### src/rtl/imem_boot_loader_if.sv
// Byte-stream handshake between the boot image source and the instruction-memory loader.
// The source drives valid/data; the loader answers with ready.
interface imem_boot_loader_if;
    logic       rx_valid;
    logic [7:0] rx_data;
    logic       rx_ready;

    modport master (output rx_valid, output rx_data, input rx_ready);
    modport slave  (input rx_valid, input rx_data, output rx_ready);
endinterface

### src/rtl/imem_boot_loader.sv
// Boot loader for the MIPS instruction memory: receives a length-prefixed little-endian byte
// image, writes it word by word from address 0, then releases the core and hands over addressing to pc.
module imem_boot_loader #(
    parameter int Nloc  = 32,
    parameter int Abits = $clog2(Nloc)
) (
    input  logic                 clk,
    input  logic                 reset_n,
    imem_boot_loader_if.slave    rx,
    input  logic                 load_req,
    input  logic [29:0]          pc,
    output logic [Abits-1:0]     mem_addr,
    output logic                 mem_we,
    output logic [31:0]          mem_wdata,
    output logic                 cpu_run,
    output logic                 done,
    output logic                 err,
    output logic [15:0]          words_loaded
);

    typedef enum logic [2:0] {
        CNT_LO,
        CNT_HI,
        DATA,
        FLUSH,
        RUN,
        ERR
    } state_t;

    localparam logic [15:0] NLOC16 = 16'(Nloc);

    state_t      state, state_nx;
    logic [15:0] count;
    logic [1:0]  byte_idx;
    logic [15:0] word_idx;
    logic [23:0] asm_buf;
    logic [31:0] wr_data;
    logic        wr_pend;
    logic        accept;
    logic [15:0] n_full;
    logic        pc_unused;

    assign accept    = rx.rx_valid && rx.rx_ready;
    assign n_full    = {rx.rx_data, count[7:0]};
    assign pc_unused = ^pc[29:Abits];

    always_ff @(posedge clk or negedge reset_n) begin
        if (!reset_n) begin
            state <= CNT_LO;
        end else begin
            state <= state_nx;
        end
    end

    always_comb begin
        state_nx = state;
        case (state)
            CNT_LO: if (accept) state_nx = CNT_HI;
            CNT_HI: begin
                if (accept) begin
                    if (n_full == 16'd0)        state_nx = RUN;
                    else if (n_full > NLOC16)   state_nx = ERR;
                    else                        state_nx = DATA;
                end
            end
            DATA: begin
                if (accept && byte_idx == 2'd3 && word_idx == count - 16'd1)
                    state_nx = FLUSH;
            end
            FLUSH:    state_nx = RUN;
            RUN, ERR: if (load_req) state_nx = CNT_LO;
            default:  state_nx = CNT_LO;
        endcase
    end

    // The write of a completed word overlaps reception of the next word's bytes;
    // the last word's write happens in FLUSH through the same pending flag.
    always_ff @(posedge clk or negedge reset_n) begin
        if (!reset_n) begin
            count        <= '0;
            byte_idx     <= '0;
            word_idx     <= '0;
            words_loaded <= '0;
            asm_buf      <= '0;
            wr_data      <= '0;
            wr_pend      <= 1'b0;
        end else begin
            if (wr_pend) begin
                wr_pend      <= 1'b0;
                word_idx     <= word_idx + 16'd1;
                words_loaded <= words_loaded + 16'd1;
            end
            case (state)
                CNT_LO: if (accept) count[7:0] <= rx.rx_data;
                CNT_HI: begin
                    if (accept) begin
                        count[15:8] <= rx.rx_data;
                        byte_idx    <= '0;
                        word_idx    <= '0;
                    end
                end
                DATA: begin
                    if (accept) begin
                        byte_idx <= byte_idx + 2'd1;
                        if (byte_idx == 2'd3) begin
                            wr_data <= {rx.rx_data, asm_buf};
                            wr_pend <= 1'b1;
                        end else begin
                            asm_buf <= {rx.rx_data, asm_buf[23:8]};
                        end
                    end
                end
                RUN, ERR: begin
                    if (load_req) begin
                        words_loaded <= '0;
                        word_idx     <= '0;
                        byte_idx     <= '0;
                    end
                end
                default: ;
            endcase
        end
    end

    always_comb begin
        rx.rx_ready = (state == CNT_LO) || (state == CNT_HI) || (state == DATA);
        cpu_run     = (state == RUN);
        done        = (state == RUN);
        err         = (state == ERR);
        mem_we      = wr_pend;
        mem_wdata   = wr_data;
        mem_addr    = (state == RUN) ? pc[Abits-1:0] : word_idx[Abits-1:0];
    end

endmodule
### src/flat_wrapper.sv
// flat-port wrapper written by rule: the top's interface ports become plain ports
module imem_boot_loader_flat 
#(
    parameter int Nloc  = 32,
    parameter int Abits = $clog2(Nloc)
)
  (clk, reset_n, load_req, pc, mem_addr, mem_we, mem_wdata, cpu_run, done, err, words_loaded, rx_rx_valid, rx_rx_data, rx_rx_ready);
  imem_boot_loader_if rx_i ();
  input  logic clk;
  input  logic reset_n;
  input  logic load_req;
  input  logic [29:0] pc;
  output logic [Abits-1:0] mem_addr;
  output logic mem_we;
  output logic [31:0] mem_wdata;
  output logic cpu_run;
  output logic done;
  output logic err;
  output logic [15:0] words_loaded;
  input wire logic [$bits(rx_i.rx_valid)-1:0] rx_rx_valid;
  input wire logic [$bits(rx_i.rx_data)-1:0] rx_rx_data;
  output wire logic [$bits(rx_i.rx_ready)-1:0] rx_rx_ready;
  assign rx_i.rx_valid = rx_rx_valid;
  assign rx_i.rx_data = rx_rx_data;
  assign rx_rx_ready = rx_i.rx_ready;
  imem_boot_loader #(.Nloc(Nloc), .Abits(Abits)) u_core (.clk(clk), .reset_n(reset_n), .rx(rx_i), .load_req(load_req), .pc(pc), .mem_addr(mem_addr), .mem_we(mem_we), .mem_wdata(mem_wdata), .cpu_run(cpu_run), .done(done), .err(err), .words_loaded(words_loaded));
endmodule
### config.mk
export PLATFORM = ihp-sg13g2
export DESIGN_NAME = imem_boot_loader_flat
export DESIGN_NICKNAME = d
export VERILOG_FILES = /design/src/rtl/imem_boot_loader_if.sv /design/src/rtl/imem_boot_loader.sv /design/src/flat_wrapper.sv
export SDC_FILE = /design/constraint.sdc
export NUM_CORES = 1
export LEC_CHECK = 0
export ABC_AREA = 1
export BUFFER_PORTS_ARGS = -buffer_cell sg13g2_buf_4
export CORE_ASPECT_RATIO = 0.9
export CORE_MARGIN = 20
export CORE_UTILIZATION = 56
export CTS_CLUSTER_SIZE = 7
export DETAILED_ROUTE_END_ITERATION = 6
export PLACE_DENSITY = 0.8
export SLEW_MARGIN = 5
export SYNTH_ARGS = -nofsm -noshare
export SYNTH_HDL_FRONTEND = slang
export SYNTH_SLANG_ARGS = --single-unit
### constraint.sdc
create_clock -name clk -period 2.46 [get_ports clk]
set_input_delay 0.369 -clock clk [delete_from_list [all_inputs] [get_ports clk]]
set_output_delay 0.369 -clock clk [all_outputs]
set_load 0.02 [all_outputs]
==> impl_metrics.ini, run 1 <==
[critical_path]
timing.critical_path.mode_cell = sg13g2_nand2_2
timing.setup.critical_path_class = reg2reg
r2r.worst_path.cells = 18
reg_to_reg_critical_path_endpoint = u_core.word_idx[15]
critical_path_required_ps = 2670
cp-start-kind = register
timing.rr.start = u_core.mem_we
timing.reg2reg.setup_slack_ps = 430
crit_arrival_ps = 2240
worst_stage_delay_on_the_critical_path_ps = 270
critical_path_peak_fanout = 5
crit_path_cell_trace = nand2_2 -> nor2_2 -> inv_2 -> nor3_1 -> nand2_2 -> nor2b_1 -> nand2_2 -> nor2b_1 -> nand2_2 -> nor2b_2 -> nand2_2 -> nor2b_1 -> nand2_2 -> nor2_2 -> nand2_2 -> inv_4 -> nor2_2 -> nor3_1
crit_path_top_delay_cell = sg13g2_dfrbpq_1
endpoint_kind_of_the_worst_setup_timing_path = register

[drt]
drt_iter0_markers = 199
via_density_per_instance = 5.81
dr.pass1.iters = 4
drc = 0
routedWlPerCell_um = 23.3
number_of_nets_still_failing_antenna_checks_after_routing = 0
drt_wl_total_mm = 16.1
top_layer = Metal4
routed-via-count = 4000
metal3RoutedLength_mm = 6.58
drt-metal2-wl_mm = 8.99
route.metal4.wl_um = 483

[floorplanning]
dieHeight_um = 162
initial_utilization_pct = 58.4
die_width_um = 176
num_tap_cells = 0
ios = 100
die_ar_um2 = 28400
num_rows = 31
core-area_um2 = 15900

[timing]
min_period_ps = 2030
max_freq_mhz = 492
post-route-period-util_pct = 82.7
finalClockSkew_ps = 5.58
grt_setup_unrepaired = false
drv_fanout = 1
finalSetupViolations = 0
tns_ps = 0
relative_max_transition_margin_pct = 81.6
maxSlewViolCount = 0
worst_slew_pin_slew_ps = 462
report.final.hold_viol_count = 0

[place]
placement.io_buffers = 74
dp_hpwl_mm = 12.9
gp_congestion = 0.503

[final_layout]
area_growth_pct = 18.2
antenna_cells_inserted = 0
fin_nets = 731
most_common_library_cell_in_the_layout_ignoring_fill_and_taps = sg13g2_dfrbpq_1
final_layout_size_suffix_gt1_share_pct = 20.2
final_cell_mix = sg13g2_dfrbpq_1 (110), sg13g2_nand2_1 (86), sg13g2_buf_4 (75), sg13g2_nor2_1 (74), sg13g2_inv_1 (64)

[pwr]
post-layout-total-power_mw = 4.34
peakVddDrop_mv = 11.9
power-per-cell-area_nw_per_um2 = 396
power.leakage_nw = 375

[clock_tree]
cts_tree = built
clk_root_buffer_cell = sg13g2_buf_4
cts_hold_repair.buffers = 0
clock_latency_of_the_later_clocked_register_in_the_worst_skew_pair_ps = 340
cts-root-to-sink-buffers = 2
numClockSinks = 110
tritoncts.num_buffers = 17
cts_post_setup_buffers_inserted = 0
cts_max_level = 4
cts.reportedPaths.clkPinSlew_ps = 40
post_cts_resize_count = 0

[global_routing]
antenna_found_initial = 0
grt_overflow_total = 0
grt_start_max_net_pins = 17
global_route_wire_length_before_repair_mm = 25.7
grt_usage_pct = 7.83
grt_pass1_vias = 4038

[logic_synthesis]
syn_inst = 568
synth_area_leaders = sg13g2_dfrbpq_1 (58%), sg13g2_nand2_1 (6.7%), sg13g2_nor2_1 (5.8%)
synth-seq-cells = 110
synth_cell_types = 25
share_of_synthesized_area_occupied_by_flip_flops_and_latches_pct = 58.2
syn_nets = 610
synth_top_area_share_pct = 58.2
syn_area_per_cell_um2 = 16.3
synth_area_um2 = 9260
yosysTopAreaCell = sg13g2_dfrbpq_1
synth-warning-count = 1

[min_path]
worstHoldPathType = in2async

[run_status]
run_status = complete, but fails checks
violations = max-fanout violations

[job]
max_cap_violations = 0
## through the flow
step	setup WS, ps	std cells	area (um2)	utilization, %	hold slack, ps
6_report	426	689	10900	69.0	216
5_1_grt	199	689	10900	69.0	189
4_1_cts	421	689	10900	69.0	205
3_5_place_dp	442	670	10500	66.5	275
3_3_place_gp	554	670	10500	66.5	271
2_1_floorplan	702	568	9260	-	261
## synthesized netlist by cell type
library cell and instances:
sg13g2_nor2_1 74, sg13g2_inv_2 6, sg13g2_nor3_2 3, sg13g2_nor2_2 7, sg13g2_buf_1 19, sg13g2_a21oi_1 32, sg13g2_nand3_1 15, sg13g2_nor4_1 2
sg13g2_o21ai_1 46, sg13g2_mux2_1 8, sg13g2_nand2_1 86, sg13g2_nand2b_1 1, sg13g2_nand4_1 4, sg13g2_xor2_1 4, sg13g2_nand2_2 21, sg13g2_nand2b_2 1
sg13g2_xnor2_1 12, sg13g2_nor3_1 39, sg13g2_dfrbpq_1 110, sg13g2_inv_1 62, sg13g2_nor2b_1 8, sg13g2_inv_8 1, sg13g2_inv_4 1, sg13g2_nor2b_2 5
sg13g2_and2_1 1
## worst max path at each step
| stage | startpoint | to |
|---|---|---|
| after global placement | u_core.mem_we | u_core.word_idx[15] |
| final | u_core.mem_we | u_core.word_idx[15] |
| after global routing | u_core.mem_we | u_core.words_loaded[15] |
| after CTS | u_core.mem_we | u_core.word_idx[15] |
| after floorplan | u_core.mem_we | u_core.word_idx[15] |
| after detailed placement | u_core.mem_we | u_core.word_idx[15] |
## registers in the layout, indices dropped and copies added (netlist names)
signal,count
u_core.mem_wdata,32
u_core.asm_buf,24
u_core.count,16
u_core.word_idx,16
u_core.words_loaded,16
u_core.state,3
u_core.byte_idx,2
u_core.mem_we,1
## power by group
group / total [mW] / internal (mW) / switching (mW)
combinational: 0.693 / 0.268 / 0.425
sequential: 2.74 / 2.64 / 0.0970
clock: 0.905 / 0.493 / 0.412
total: 4.34 / 3.41 / 0.933
## layer usage
| metal | global-route usage (%) | up-vias |
|---|---|---|
| Metal5 | 0 | - |
| Metal4 | 0.112 | 0 |
| Metal3 | 11.3 | 71 |
| Metal2 | 21.2 | 1784 |
| Metal1 | - | 2145 |
## area by class of cell
class                           instances  area (um2)
Sequential cell                       110        5390
Fill cell                             759        4920
Multi-Input combinational cell        369        3320
Timing Repair Buffer                  121        1420
Inverter                               70         410
Clock buffer                           17         392
Clock inverter                          2        10.9
## kinds of logic (layout without fill, tap and decap cells)
kind of cell,after synthesis,after routing,share of synthesized area [%]
flops,110,110,58.2
compound gates,78,78,7.64
simple gates,267,267,24.2
mux,8,8,1.57
buf+inv,89,210,5.92
xor+xnor,16,16,2.51
## worst max-delay path: cells and delay by family (launching register included)
family        cells  cell delay (ps)
flops             1              270
buf+inv           2               80
simple gates     16             1560
No activity file was read; power rests on OpenSTA's default activity.
==> run 2, diff against run 1 <==
ABC_AREA = 0   (was 1)
CORE_UTILIZATION = 51   (was 56)
PLACE_DENSITY = 0.77   (was 0.8)
clock period = 1.64 ns   (was 2.46 ns; I/O delays follow)
==> impl_metrics.ini, run 2 <==
[floorplanning]
die_ar_um2 = 31200
core-area_um2 = 17900
dieHeight_um = 170
num_rows = 33
initial_utilization_pct = 53.1
die_width_um = 184
num_tap_cells = 0
ios = 100

[pwr]
peakVddDrop_mv = 7.82
power-per-cell-area_nw_per_um2 = 698
power.leakage_nw = 494
post-layout-total-power_mw = 7.97

[logic_synthesis]
yosysTopAreaCell = sg13g2_dfrbpq_1
synth_cell_types = 32
synth-warning-count = 1
syn_inst = 461
syn_nets = 503
synth-seq-cells = 110
synth_top_area_share_pct = 56.6
synth_flop_cell = sg13g2_dfrbpq_1
synth_top_cells_by_count = sg13g2_dfrbpq_1 (110), sg13g2_mux2_1 (74), sg13g2_nor2_1 (46)
share_of_synthesized_area_occupied_by_flip_flops_and_latches_pct = 56.6
synthMostInstantiatedCell = sg13g2_dfrbpq_1
synth_area_leaders = sg13g2_dfrbpq_1 (57%), sg13g2_mux2_1 (14%), sg13g2_xnor2_1 (3.7%)
syn_area_per_cell_um2 = 20.6
synth_area_um2 = 9510

[drt]
drt_iter0_markers = 184
number_of_nets_still_failing_antenna_checks_after_routing = 0
drc = 0
routed-via-count = 3607
dr.pass1.iters = 4
via_density_per_instance = 6.33
routedWlPerCell_um = 28.4
drt_wl_total_mm = 16.2

[clock_tree]
numClockSinks = 110
cts_hold_repair.buffers = 0
clock_latency_of_the_later_clocked_register_in_the_worst_skew_pair_ps = 300
cts_post_setup_buffers_inserted = 0
post_cts_resize_count = 0
tritoncts.num_buffers = 17
cts-root-to-sink-buffers = 2
cts.reportedPaths.clkPinSlew_ps = 30
cts_tree = built
cts_max_level = 4
clk_root_buffer_cell = sg13g2_buf_8

[timing]
tns_ps = 0
report.final.hold_viol_count = 0
finalClockSkew_ps = 8.16
grt_setup_unrepaired = false
post-route-period-util_pct = 91.9
finalSetupViolations = 0
finalWorstSetupSlack_ps = 134
relative_max_transition_margin_pct = 86.1
min_period_ps = 1510
worst_hold_slack_ps = 138
maxSlewViolCount = 0
worst_slew_pin_slew_ps = 348
max_freq_mhz = 664
drv_fanout = 1

[final_layout]
largest_reg_flops = 32
fillers = 826
regArea_um2 = 5390
fin_nets = 612
finalCoreUtilization_pct = 63.8
final_cell_mix = sg13g2_dfrbpq_1 (109), sg13g2_mux2_1 (74), sg13g2_buf_4 (74), sg13g2_nor2_1 (46), sg13g2_buf_1 (40)
final_layout_size_suffix_gt1_share_pct = 18.4
area_growth_pct = 20.1
design_area_final_um2 = 11400
multiInputGateArea_um2 = 3750
finalNonFillerCells = 570
most_common_library_cell_in_the_layout_ignoring_fill_and_taps = sg13g2_dfrbpq_1
antenna_cells_inserted = 0

[min_path]
min_path_cells = 3
worstHoldPathType = in2reg
beginning_of_the_worst_hold_path = rx_rx_data[5]

[place]
gp_congestion = 0.525
placement.io_buffers = 74
numPlacedInstances = 551
detailedPlace.worstSlack_ps = 118
dp_hpwl_mm = 12.2
placement.cell_area_um2 = 10700

[global_routing]
grt_overflow_total = 0
grt_start_max_net_pins = 17
grt_pass1_vias = 3683
metal3_resource_use_gr_pct = 10.6
groute.layer.metal2.usage_pct = 18.9
global_route.usage.metal4_pct = 0.0874
antenna_found_initial = 0
top_usage_layer = Metal2
grt_usage_pct = 7.15
global_route_wire_length_before_repair_mm = 25.5

[critical_path]
critical_path_peak_fanout = 7
timing.setup.critical_path_class = reg2out
timing.critical_path.to = mem_addr[4]
timing.rr.start = u_core.mem_we
critical_path_required_ps = 1390
worstSetupStartpoint = u_core.state[2]
cp-start-kind = register
r2r.worst_path.cells = 7
timing.reg2reg.setup_slack_ps = 150
reg_to_reg_critical_path_endpoint = u_core.words_loaded[10]
endpoint_kind_of_the_worst_setup_timing_path = output port
crit_arrival_ps = 1260

[run_status]
violations = max-fanout violations
run_status = complete, but fails checks

[job]
max_cap_violations = 0
run 2: metal layers:
layer   wire length [um]  part of all wire (%)  vias up
Metal1                 -                     -     1903
Metal2              8840                    55     1627
Metal5                 0                     0        -
Metal3              6870                    42       77
Metal4               494                   3.0        0
run 2: layout make-up:
type / instances / share of cell area, %
flip-flops and latches: 110 / 47.2
clock buffers: 17 / 6.56
multi-input cells: 305 / 32.8
clock inverters: 2 / 0.0953
inverters: 15 / 0.715
repair buffers: 121 / 12.6
run 2: worst min-delay path by stage:
stage,endpoint,slack (ps)
floorplan,u_core.byte_idx[0],280
global placement,u_core.byte_idx[0],300
detailed placement,u_core.mem_wdata[0],310
CTS,u_core.count[13],120
global route,u_core.count[13],130
finish,u_core.count[13],140
run 2: power by group:
part	total (mW)	internal (mW)	switching (mW)
clock network	2.20	1.46	0.736
registers	4.55	4.26	0.298
logic	1.22	0.627	0.590
run 2: cells by family after synthesis:
group           Yosys count  synth area share [%]
compound gates           29                  3.13
simple gates            157                  15.3
mux                      74                  14.1
xor+xnor                 45                  6.87
flops                   110                  56.6
buf+inv                  46                  3.95
run 2: worst max-delay path, cell delays in order (launching register included):
cell,delay [ps]
sg13g2_dfrbpq_1,200
sg13g2_nor2b_1,170
sg13g2_and2_2,190
sg13g2_buf_1,140
sg13g2_nand2_1,80
sg13g2_o21ai_1,60
sg13g2_buf_4,130
